### src/rtl/reg_writeback.sv
// reg_writeback: write-side master for the CPU register file.
// Results from execute are buffered in a small in-order FIFO and drained one
// entry per cycle onto the registered register-file write port. A decode-stage
// query reports whether a register still has a write in flight.
// Optional feature macro: WB_FORWARD_EN adds fwd_data, the youngest pending
// value for the queried register, so decode can forward instead of stalling.
module reg_writeback #(
  parameter int DATA_W = 32,
  parameter int ADDR_W = 5,
  parameter int DEPTH  = 4
) (
  input  logic              clk,
  input  logic              rst,
  input  logic              res_valid,
  output logic              res_ready,
  input  logic [ADDR_W-1:0] res_addr,
  input  logic [DATA_W-1:0] res_data,
  output logic              rf_we,
  output logic [ADDR_W-1:0] rf_waddr,
  output logic [DATA_W-1:0] rf_wdata,
  input  logic [ADDR_W-1:0] q_addr,
  output logic              pend_hit
`ifdef WB_FORWARD_EN
  ,output logic [DATA_W-1:0] fwd_data
`endif
);

  localparam int PTR_W = $clog2(DEPTH);
  localparam int CNT_W = PTR_W + 1;

  logic [ADDR_W-1:0] r_memAddr [DEPTH];
  logic [DATA_W-1:0] r_memData [DEPTH];
  logic [PTR_W-1:0]  r_wrPtr;
  logic [PTR_W-1:0]  r_rdPtr;
  logic [CNT_W-1:0]  r_count;

  logic              w_accept;
  logic              w_push;
  logic              w_pop;
  logic              w_pendHit;
  logic [PTR_W-1:0]  w_idx;

  // Ready depends only on the registered count, so a full FIFO never takes a
  // result even if an entry drains in the same cycle. Writes to r0 complete
  // the handshake but are dropped because r0 is hardwired to zero.
  assign res_ready = !rst && (r_count != CNT_W'(DEPTH));
  assign w_accept  = res_valid && res_ready;
  assign w_push    = w_accept && (res_addr != '0);
  assign w_pop     = (r_count != '0);

  // FIFO storage needs no reset; occupancy is tracked by the count alone.
  always_ff @(posedge clk) begin
    if (w_push) begin
      r_memAddr[r_wrPtr] <= res_addr;
      r_memData[r_wrPtr] <= res_data;
    end
  end

  // Pointer and occupancy bookkeeping; pointers wrap naturally at DEPTH.
  always_ff @(posedge clk or posedge rst) begin
    if (rst) begin
      r_wrPtr <= '0;
      r_rdPtr <= '0;
      r_count <= '0;
    end else begin
      if (w_push) begin
        r_wrPtr <= r_wrPtr + 1'b1;
      end
      if (w_pop) begin
        r_rdPtr <= r_rdPtr + 1'b1;
      end
      case ({w_push, w_pop})
        2'b10:   r_count <= r_count + 1'b1;
        2'b01:   r_count <= r_count - 1'b1;
        default: r_count <= r_count;
      endcase
    end
  end

  // Registered write port: the head entry moves out one cycle after it was
  // accepted, and address/data hold their last value when idle.
  always_ff @(posedge clk or posedge rst) begin
    if (rst) begin
      rf_we    <= 1'b0;
      rf_waddr <= '0;
      rf_wdata <= '0;
    end else begin
      rf_we <= w_pop;
      if (w_pop) begin
        rf_waddr <= r_memAddr[r_rdPtr];
        rf_wdata <= r_memData[r_rdPtr];
      end
    end
  end

  // Pending-write detection over the valid FIFO entries and the output stage.
  always_comb begin
    w_pendHit = 1'b0;
    w_idx     = '0;
    if (rf_we && (rf_waddr == q_addr)) begin
      w_pendHit = 1'b1;
    end
    for (int i = 0; i < DEPTH; i++) begin
      w_idx = r_rdPtr + PTR_W'(i);
      if ((CNT_W'(i) < r_count) && (r_memAddr[w_idx] == q_addr)) begin
        w_pendHit = 1'b1;
      end
    end
    if (q_addr == '0) begin
      w_pendHit = 1'b0;
    end
  end

  assign pend_hit = w_pendHit;

`ifdef WB_FORWARD_EN
  logic [DATA_W-1:0] w_fwdData;
  logic [PTR_W-1:0]  w_fwdIdx;

  // Youngest match wins: start from the output stage, then let each newer
  // FIFO entry (oldest to newest) override it.
  always_comb begin
    w_fwdData = '0;
    w_fwdIdx  = '0;
    if (rf_we && (rf_waddr == q_addr)) begin
      w_fwdData = rf_wdata;
    end
    for (int i = 0; i < DEPTH; i++) begin
      w_fwdIdx = r_rdPtr + PTR_W'(i);
      if ((CNT_W'(i) < r_count) && (r_memAddr[w_fwdIdx] == q_addr)) begin
        w_fwdData = r_memData[w_fwdIdx];
      end
    end
    if (q_addr == '0) begin
      w_fwdData = '0;
    end
  end

  assign fwd_data = w_fwdData;
`endif

endmodule
### config.mk
export PLATFORM = ihp-sg13g2
export DESIGN_NAME = reg_writeback
export DESIGN_NICKNAME = d
export VERILOG_FILES = /design/src/rtl/reg_writeback.sv
export SDC_FILE = /design/constraint.sdc
export NUM_CORES = 1
export LEC_CHECK = 0
export ABC_CLOCK_PERIOD_IN_PS = 1150
export BUFFER_PORTS_ARGS = -buffer_cell sg13g2_buf_4
export CAP_MARGIN = 15
export CORE_MARGIN = 18
export CORE_UTILIZATION = 37
export DETAILED_ROUTE_END_ITERATION = 8
export PLACE_DENSITY = 0.54
export SLEW_MARGIN = 0
export SYNTH_ARGS = -nofsm -noshare
export SYNTH_HDL_FRONTEND = slang
export SYNTH_SLANG_ARGS = --single-unit
### constraint.sdc
create_clock -name clk -period 1.15 [get_ports clk]
set_input_delay 0.0575 -clock clk [delete_from_list [all_inputs] [get_ports clk]]
set_output_delay 0.0575 -clock clk [all_outputs]
set_load 0.05 [all_outputs]
==> summary.txt, run 1 <==
Status = finished, violations left
Failing checks = fanout limit, setup timing
P&R area growth vs syn = 36.6%
Power per cell area = 1380 nW/um^2
Period utilization = 1.44
Post-Syn Area = 16,400 sq um
DR pass1 iterations = 4
Die ar. = 60,700 sq um
Port Buffers = 84
Final #Nets = 1,002
ANT nets after route = 0
Multi-input logic area = 6220 sq um
H-tree Lvls = 5
Overflow after GRT = 0
Sequential area share after synthesis = 0.577
Clock Pin Slew Worst Setup and Hold Paths = 0.03 ns
Root Buffer = buf_8
Final core occ = 0.513
Core box area = 43,600 sq um
Gr usage total = 0.0648
Share of cells above drive strength 1 = 0.219
Max-slew headroom = 0.900
Fin crit period = 1.66 ns
HPWL Detailed = 21,900 um
Routed wire per std cell = 30.3 um
Clock buffer depth = 3
Maxcap violations = 0
Starting DRT DRC Count = 161
TritonCTS Sinks = 193
First-pass GRT wire length = 45,300 um
Worst Setup Slack, final = -0.506 ns
Initial core utilization = 0.376
Setup violations, final = 24
Fmax = 604 MHz
Largest net degree at the start of global routing = 17
Slowest CP cell = mux4_1
Routed wire length = 29,000 um
CP most frequent cell = buf_8
Final hold vios = 0
Max-fanout violation count = 1
DRC viols = 0
Yosys reg bits = 193
Vias in the first global route = 6,298
Netlist cell types = 32
Overall Power = 30.8 mW
CTS tree = done
Slew @ Worst Pin = 0.252 ns
Vias = 5,357
Startpoint Class = register
Vias per cell = 5.60
HP Class = in -> reg
Final Max Slew Viols = 0
CTS Buf Count = 49
Worst-path cell chain = buf_8, buf_8, mux4_1, xor2_1, nor4_2, a22oi_1, a22oi_1, buf_8
I/O Pins = 85
Final clock skew = 0.00700 ns
Crit path max fanout = 7
Arr. time, crit path = 1.60 ns
Critical Path RT = 1.09 ns
Unrepaired setup endpoints after global routing = true
Syn_area_per_cell = 30.0 sq um
WS Path Type = reg -> out
Initial antenna violation count = 0
Reg area = 9460 sq um
Die span in x = 246 um
Filler cell count = 2,283
Pleak = 1540 nW
Tapcells = 0
Synthesized instance count = 547
CP Capture Type = output pin
Setup TNS = -0.689 ns
Max incr delay on CP = 0.22 ns
# rows = 55
Placer Congestion = 0.498
Yosys warns = 1
Die H = 246 um
Clk Latency, worst-skew pair = 0.37 ns
Max rail drop VDD = 13.7 mV
Antenna cell count = 0
==> critical path, delay by kind of cell, from the launching register on <==
| family | cells | cell delay [ns] |
|---|---|---|
| XOR/XNOR | 1 | 0.11 |
| AND/OR/NAND/NOR | 1 | 0.17 |
| AO/OA/AOI/OAI | 2 | 0.22 |
| flip-flops | 1 | 0.20 |
| multiplexers | 1 | 0.22 |
| buffers and inverters | 3 | 0.30 |
==> sequential cells by signal, indices dropped and copies added, names as in the netlist <==
register and flops:
r_count 3, r_memAddr 20, r_memData 128, r_rdPtr 2
r_wrPtr 2, rf_waddr 5, rf_wdata 32, rf_we 1
==> cell usage after synthesis <==
master / number / area, sq um
mux2_1: 200 / 3630
dfrbpq_1: 193 / 9450
mux4_1: 46 / 1750
xor2_1: 19 / 276
xnor2_1: 11 / 160
buf_4: 10 / 145
buf_8: 8 / 189
buf_1: 7 / 50.8
buf_16: 6 / 272
buf_2: 6 / 54.4
nor4_1: 5 / 54.4
nor2_1: 4 / 29.0
a21oi_1: 3 / 27.2
inv_1: 3 / 16.3
nand2_1: 3 / 21.8
a22oi_1: 2 / 21.7
nand2_2: 2 / 21.8
nand3_1: 2 / 18.1
nor2_2: 2 / 21.8
nor3_1: 2 / 18.1
o21ai_1: 2 / 18.1
a21oi_2: 1 / 14.5
a221oi_1: 1 / 14.5
and2_1: 1 / 9.07
and3_2: 1 / 12.7
nand2b_1: 1 / 9.07
nand2b_2: 1 / 14.5
nand4_1: 1 / 10.9
nor2b_1: 1 / 9.07
nor4_2: 1 / 21.8
or2_1: 1 / 9.07
tiehi: 1 / 7.26
==> per-stage QoR <==
stage / area [sq um] / setup WS (ns) / hold slack [ns] / std cells
6_report: 22400 / -0.506 / 0.0224 / 956
5_1_grt: 22400 / -0.642 / 0.00575 / 956
4_1_cts: 21900 / -0.544 / 0.00630 / 951
3_5_place_dp: 19400 / -0.223 / 0.264 / 864
3_3_place_gp: 19400 / -0.194 / 0.263 / 864
2_1_floorplan: 17700 / -0.162 / 0.187 / 694
==> routing by layer <==
layer	vias to the layer above	GRT usage	wire length (um)
Metal1	2913	-	-
Metal2	2430	0.158	15800
Metal3	14	0.107	13000
Metal4	0	0	141
Metal5	-	0	0
==> logic make-up (layout without fill, tap and decap cells) <==
logic type,Yosys count,in the layout,synth area share
DFF,193,193,0.577
AOI/OAI and AO/OA,9,9,0.00586
and+or+nand+nor,28,28,0.0172
xor gates and xnor gates,30,30,0.0266
muxes,246,246,0.328
other,1,148,0.000443
buffers and inverters,40,302,0.0444
==> cell type report <==
type,count,area share
multi-input cells,313,0.278
clock buffers,49,0.0672
flip-flops and latches,193,0.423
clock inverters,1,0.000243
inverters,3,0.000730
tie cells,148,0.0480
repair buffers,249,0.183
==> layout by cell type, fill, tap and decap left out, drive strengths merged, types with 2 or more instances in the layout <==
master,synthesis,final
nand3,2,2
nor2,6,6
xnor2,11,11
a21oi,4,4
dfrbpq,193,193
inv,3,4
nand2,5,5
dlygate4sd3,0,33
nor3,2,2
mux2,200,200
mux4,46,46
o21ai,2,2
tiehi,1,148
nor4,6,6
nand2b,2,2
buf,37,265
xor2,19,19
a22oi,2,2
==> path summary, 6_finish.rpt <==
path / to / depth (start not counted) / startpoint / slack, ns
min reg2reg: r_memData[2][3]$_DFFE_PP_ / 1 / r_memData[2][3]$_DFFE_PP_ / 0.31
min: r_count[0]$_DFFE_PP0P_ / 4 / res_valid / 0.02
max reg2reg: r_memData[1][17]$_DFFE_PP_ / 8 / r_count[0]$_DFFE_PP0P_ / -0.03
max in group asynchronous: rf_wdata[26]$_DFFE_PP0P_ / 4 / rst / 0.71
max: pend_hit / 8 / r_rdPtr[0]$_DFFE_PP0P_ / -0.51
min in group asynchronous: rf_wdata[3]$_DFFE_PP0P_ / 2 / rst / 0.09
==> where the power goes <==
group	internal (mW)	switching, mW	total (mW)
clock network	4.13	2.02	6.15
registers	13.6	1.33	14.9
logic	6.10	3.66	9.76
total	23.8	7.01	30.8
==> repair_timing <==
action | 4_1_cts | 5_1_grt
setup buffers | 4 | 5
gates resized for setup | 49 | 30
pin swaps | 7 | 5
hold endpoints to repair | 132 | 0
setup endpoints to repair | 120 | 168
hold buffers | 33 | 0
cloned | 0 | 0
Note: power is estimated with default switching activity, not from simulation.
==> run 2, diff against run 1 <==
- CORE_MARGIN: 18 -> 20
- SLEW_MARGIN: 0 -> 20
==> summary.txt, run 2 (synthesized netlist as in run 1, its figures left out) <==
Status = finished, violations left (unchanged)
Failing checks = fanout limit, setup timing (unchanged)
Final clock skew = 0.0135 ns (was 0.00700 ns)
Vias in the first global route = 6,181 (was 6,298)
DRC viols = 0 (unchanged)
Routed wire length = 29,500 um (was 29,000 um)
Placer Congestion = 0.485 (was 0.498)
Top reg by flops = r_memData (unchanged)
Final Max Slew Viols = 0 (unchanged)
Clock Pin Slew Worst Setup and Hold Paths = 0.03 ns (about the same)
Max-fanout violation count = 1 (unchanged)
Share of cells above drive strength 1 = 0.223 (was 0.219)
Biggest regs = r_memData x128, rf_wdata x32, r_memAddr x20 (unchanged)
Starting DRT DRC Count = 134 (was 161)
DP Worst Slack = -0.215 ns (was -0.223 ns)
HPWL Detailed = 21,900 um (about the same)
Tapcells = 0 (unchanged)
Die H = 250 um (was 246 um)
Initial core utilization = 0.382 (was 0.376)
Routed wire per std cell = 31.2 um (was 30.3 um)
Die ar. = 62,700 sq um (was 60,700 sq um)
Sw Ratio = 0.228 (was 0.227)
Startpoint Class = register (unchanged)
Worst Setup Slack, final = -0.550 ns (was -0.506 ns)
Setup violations, final = 89 (was 24)
Root Buffer = buf_8 (unchanged)
Core box area = 42,900 sq um (was 43,600 sq um)
Pint = 23.7 mW (was 23.8 mW)
Clk Latency, worst-skew pair = 0.38 ns (was 0.37 ns)
Vias = 5,326 (was 5,357)
Fin crit period = 1.70 ns (was 1.66 ns)
WS Path Type = reg -> out (unchanged)
CTS tree = done (unchanged)
TritonCTS Sinks = 193 (unchanged)
DR pass1 iterations = 4 (unchanged)
Final instance area = 22,300 sq um (was 22,400 sq um)
Vias per cell = 5.62 (was 5.60)
Clk pwr share = 0.201 (was 0.199)
Max rail drop VDD = 23.9 mV (was 13.7 mV)
Max-slew headroom = 0.897 (was 0.900)
Antenna cell count = 0 (unchanged)
Initial antenna violation count = 0 (unchanged)
Commonest non-fill, non-tap cell in the layout = mux2_1 (unchanged)
Power per cell area = 1380 nW/um^2 (about the same)
Metal3 routed WL = 13,400 um (was 13,000 um)
H-tree Lvls = 5 (unchanged)
Largest register FFs = 128 (unchanged)
Die span in x = 250 um (was 246 um)
P&R area growth vs syn = 35.9% (was 36.6%)
Slew @ Worst Pin = 0.259 ns (was 0.252 ns)
Port Buffers = 84 (unchanged)
Fmax = 588 MHz (was 604 MHz)
NetSw = 7.03 mW (was 7.01 mW)
Final hold vios = 0 (unchanged)
# rows = 54 (was 55)
Combinational share of power = 0.315 (was 0.317)
HP Class = in -> reg (unchanged)
Arr. time, crit path = 1.64 ns (was 1.60 ns)
Placed Area = 19,400 sq um (about the same)
Overflow after GRT = 0 (unchanged)
Gr usage total = 0.0636 (was 0.0648)
Pleak = 1500 nW (was 1540 nW)
Unrepaired setup endpoints after global routing = true (unchanged)
Largest net degree at the start of global routing = 17 (unchanged)
Maxcap violations = 0 (unchanged)
Period utilization = 1.48 (was 1.44)
Metal2 wire length = 16,000 um (was 15,800 um)
Most frequent cells in the layout = mux2_1 (200), dfrbpq_1 (189), tiehi (148) (unchanged)
Crit path max fanout = 8 (was 7)
Final #Nets = 991 (was 1,002)
Clock buffer depth = 3 (unchanged)
Final hold slack = 0.0413 ns (was 0.0224 ns)
I/O Pins = 85 (unchanged)
CTS Buf Count = 49 (unchanged)
Share of power burned in registers = 0.485 (was 0.484)
CP Capture Type = output pin (unchanged)
Critical Path RT = 1.09 ns (about the same)
Metal4 wire len = 88 um (was 141 um)
ANT nets after route = 0 (unchanged)
First-pass GRT wire length = 45,200 um (was 45,300 um)
## run 2: cell count changes in the layout (fill, tap and decap cells not counted)
cell and delta:
buf_1 -14, buf_8 +9, buf_16 -6, dlygate4sd3_1 +3
buf_2 -1
## run 2: final timing paths
path,start,endpoint,depth (start not counted),slack [ns]
max,r_rdPtr[1]$_DFFE_PP0P_,pend_hit,9,-0.55
min,res_addr[3],r_memAddr[3][3]$_DFFE_PP_,3,0.04
max reg2reg,r_count[1]$_DFFE_PP0P_,r_memData[2][9]$_DFFE_PP_,9,-0.06
min reg2reg,r_memData[3][29]$_DFFE_PP_,r_memData[3][29]$_DFFE_PP_,1,0.32
max in group asynchronous,rst,rf_wdata[4]$_DFFE_PP0P_,3,0.73
min in group asynchronous,rst,rf_wdata[7]$_DFFE_PP0P_,2,0.10
## run 2: area by class of cell
cell class	count	area, sq um
clock buffers	51	1520
clock inverters	1	5.44
fillers	2233	20700
inverters	3	16.3
multi-input cells	313	6220
flip-flops and latches	193	9460
tie cells	148	1070
repair buffers	238	3960
## run 2: what timing repair did
action	4_1_cts	5_1_grt
pin swaps	9	4
gates resized for setup	43	13
hold endpoints to repair	137	0
endpoints found under the setup margin	155	153
setup buffers	13	6
cloned	0	0
hold buffers	36	0
## run 2: power by group through the flow
stage / registers, mW / clock network, mW / logic [mW]
6_report: 14.9 / 6.18 / 9.68
4_1_cts: 15.0 / 6.29 / 9.67
5_1_grt: 15.2 / 6.58 / 10.3
3_3_place_gp: 14.9 / 0 / 9.02
2_1_floorplan: 15.5 / 0 / 6.04
3_5_place_dp: 15.0 / 0 / 9.13
## run 2: worst max-delay path, stage by stage, from the launching register on
cell and delay (ns):
dfrbpq_2 0.21, buf_8 0.09, buf_1 0.08, mux2_1 0.17, mux2_1 0.14, o21ai_1 0.13, nor4_2 0.06, a221oi_1 0.15
a22oi_1 0.12, buf_8 0.12
## run 2: layer usage
metal / vias up / share of wire / GRT usage
Metal1: 2893 / - / -
Metal2: 2413 / 0.54 / 0.154
Metal3: 20 / 0.45 / 0.106
Metal4: 0 / 0.0030 / 0
Metal5: - / 0 / 0
## run 2: metrics by stage
stage	util	cells	total power [mW]	setup TNS (ns)
floorplan	-	694	21.5	-15.65
global placement	0.451	845	23.9	-6.80
detailed placement	0.451	845	24.2	-8.02
CTS	0.515	946	30.9	-5.41
global route	0.519	947	32.1	-15.47
finish	0.519	947	30.8	-2.76
==> run 3, diff against run 2 <==
- CAP_MARGIN: 15 -> not set
- CORE_UTILIZATION: 37 -> 53
- PLACE_DENSITY: 0.54 -> 0.75
==> summary.txt, run 3 (synthesized netlist as in run 1, its figures left out) <==
Status = finished, violations left (unchanged)
Failing checks = fanout limit, setup timing (unchanged)
Share of cells above drive strength 1 = 0.226 (was 0.223)
Routed wire length = 29,400 um (was 29,500 um)
Starting DRT DRC Count = 216 (was 134)
Slew @ Worst Pin = 0.293 ns (was 0.259 ns)
Setup TNS = -5.58 ns (was -2.76 ns)
Final clock skew = 0.0131 ns (was 0.0135 ns)
CP Capture Type = output pin (unchanged)
# rows = 45 (was 54)
Port Buffers = 84 (unchanged)
ANT nets after route = 0 (unchanged)
Period utilization = 1.47 (was 1.48)
Worst Setup Slack, final = -0.545 ns (was -0.550 ns)
Metal3 routed WL = 12,100 um (was 13,400 um)
Most frequent cells in the layout = mux2_1 (200), dfrbpq_1 (189), tiehi (148) (unchanged)
Die H = 216 um (was 250 um)
Pint = 23.6 mW (was 23.7 mW)
Combinational share of power = 0.311 (was 0.315)
Initial core utilization = 0.550 (was 0.382)
Placer Congestion = 0.501 (was 0.485)
Overflow after GRT = 0 (unchanged)
Vias = 5,539 (was 5,326)
Vias per cell = 5.84 (was 5.62)
Max-slew headroom = 0.883 (was 0.897)
Final core occ = 0.746 (was 0.519)
Metal2 wire length = 16,800 um (was 16,000 um)
Top reg by flops = r_memData (unchanged)
Arr. time, crit path = 1.64 ns (about the same)
Vias in the first global route = 6,233 (was 6,181)
Clk pwr share = 0.201 (about the same)
Fin crit period = 1.69 ns (was 1.70 ns)
Placed Area = 19,300 sq um (was 19,400 sq um)
Antenna cell count = 0 (unchanged)
Largest register FFs = 128 (unchanged)
NetSw = 7.11 mW (was 7.03 mW)
Largest net degree at the start of global routing = 17 (unchanged)
I/O Pins = 85 (unchanged)
Placed Cells = 839 (was 845)
HPWL Detailed = 21,000 um (was 21,900 um)
Metal4 wire len = 498 um (was 88 um)
Maxcap violations = 0 (unchanged)
Setup violations, final = 129 (was 89)
Clk Latency, worst-skew pair = 0.38 ns (about the same)
Root Buffer = buf_8 (unchanged)
Startpoint Class = register (unchanged)
DRC viols = 0 (unchanged)
Clock buffer depth = 3 (unchanged)
Final instance area = 22,200 sq um (was 22,300 sq um)
Top routing layer used = Metal5 (was Metal4)
Max rail drop VDD = 18.3 mV (was 23.9 mV)
Final hold vios = 0 (unchanged)
P&R area growth vs syn = 35.8% (was 35.9%)
Die ar. = 46,600 sq um (was 62,700 sq um)
Gr usage total = 0.0857 (was 0.0636)
Core box area = 29,800 sq um (was 42,900 sq um)
Critical Path RT = 1.09 ns (about the same)
Power per cell area = 1380 nW/um^2 (about the same)
DR pass1 iterations = 4 (unchanged)
DP Worst Slack = -0.194 ns (was -0.215 ns)
Final #Nets = 993 (was 991)
WS Path Type = reg -> out (unchanged)
Share of power burned in registers = 0.488 (was 0.485)
Crit path max fanout = 8 (unchanged)
CTS tree = done (unchanged)
First-pass GRT wire length = 44,900 um (was 45,200 um)
Layout Cells excl Fill = 948 (was 947)
Clock Pin Slew Worst Setup and Hold Paths = 0.03 ns (about the same)
Initial antenna violation count = 0 (unchanged)
Final Max Slew Viols = 0 (unchanged)
Filler cell count = 1,080 (was 2,233)
Routed wire per std cell = 31.0 um (was 31.2 um)
Pleak = 704 nW (was 1500 nW)
Fmax = 590 MHz (was 588 MHz)
Unrepaired setup endpoints after global routing = true (unchanged)
HP Class = in -> reg (unchanged)
TritonCTS Sinks = 193 (unchanged)
Max-fanout violation count = 1 (unchanged)
H-tree Lvls = 5 (unchanged)
CTS Buf Count = 49 (unchanged)
Tapcells = 0 (unchanged)
Biggest regs = r_memData x128, rf_wdata x32, r_memAddr x20 (unchanged)
Die span in x = 216 um (was 250 um)
Commonest non-fill, non-tap cell in the layout = mux2_1 (unchanged)
Sw Ratio = 0.231 (was 0.228)
[run 3: cell count changes in the layout (fill, tap and decap cells not counted), moves of 2 or more]
| cell | previous run | this run |
|---|---|---|
| nor4_2 | 3 | 1 |
| buf_1 | 57 | 52 |
| nor4_1 | 3 | 5 |
| buf_8 | 68 | 56 |
| buf_4 | 88 | 91 |
| buf_2 | 6 | 16 |
| buf_16 | 34 | 38 |
[run 3: final timing paths]
| kind | from | end | slack [ns] | cells after the start |
|---|---|---|---|---|
| max | r_rdPtr[1]$_DFFE_PP0P_ | pend_hit | -0.54 | 8 |
| min | res_addr[3] | r_memAddr[0][3]$_DFFE_PP_ | 0.02 | 3 |
| max reg2reg | r_count[0]$_DFFE_PP0P_ | r_memData[1][2]$_DFFE_PP_ | -0.08 | 9 |
| min reg2reg | r_memData[3][17]$_DFFE_PP_ | r_memData[3][17]$_DFFE_PP_ | 0.32 | 1 |
| max in group asynchronous | rst | rf_wdata[31]$_DFFE_PP0P_ | 0.61 | 4 |
| min in group asynchronous | rst | r_count[2]$_DFFE_PP0P_ | 0.17 | 3 |
[run 3: worst max-delay path, cell delays in order (launching register included)]
cell and delay [ns]:
dfrbpq_2 0.22, buf_4 0.14, buf_2 0.10, mux4_1 0.24, xor2_1 0.11, nor3_1 0.13, a221oi_1 0.07, a22oi_1 0.14
buf_8 0.12
[run 3: layer usage]
metal   track usage  vias up
Metal2        0.220     2576
Metal5            0        -
Metal4      0.00201        4
Metal1            -     2893
Metal3        0.131       66
[run 3: per-stage QoR]
step                power [mW]  hold slack (ns)
detailed placement        24.0            0.263
finish                    30.7           0.0185
global route              31.9           0.0166
CTS                       30.7          0.00889
floorplan                 21.5            0.187
global placement          23.7            0.263
[run 3: timing repair]
action,4_1_cts,5_1_grt
pin swaps,4,5
hold buffers,37,0
setup buffers,13,8
endpoints found under the setup margin,171,178
hold endpoints to repair,143,0
gates resized for setup,39,17
[run 3: layout make-up]
cell class | instances | area, sq um | share of cell area
inverters | 3 | 16.3 | 0.000734
flip-flops and latches | 193 | 9460 | 0.425
tie cells | 148 | 1070 | 0.0483
clock inverters | 1 | 5.44 | 0.000245
multi-input cells | 313 | 6200 | 0.279
clock buffers | 50 | 1510 | 0.0679
repair buffers | 240 | 3980 | 0.179
[run 3: power groups by stage]
stage | Combinational (mW) | Sequential, mW | Clock, mW
final | 9.56 | 15.0 | 6.18
after global routing | 10.1 | 15.3 | 6.52
after CTS | 9.45 | 15.0 | 6.22
after detailed placement | 9.01 | 15.0 | 0
after global placement | 8.86 | 14.9 | 0
after floorplan | 6.04 | 15.5 | 0
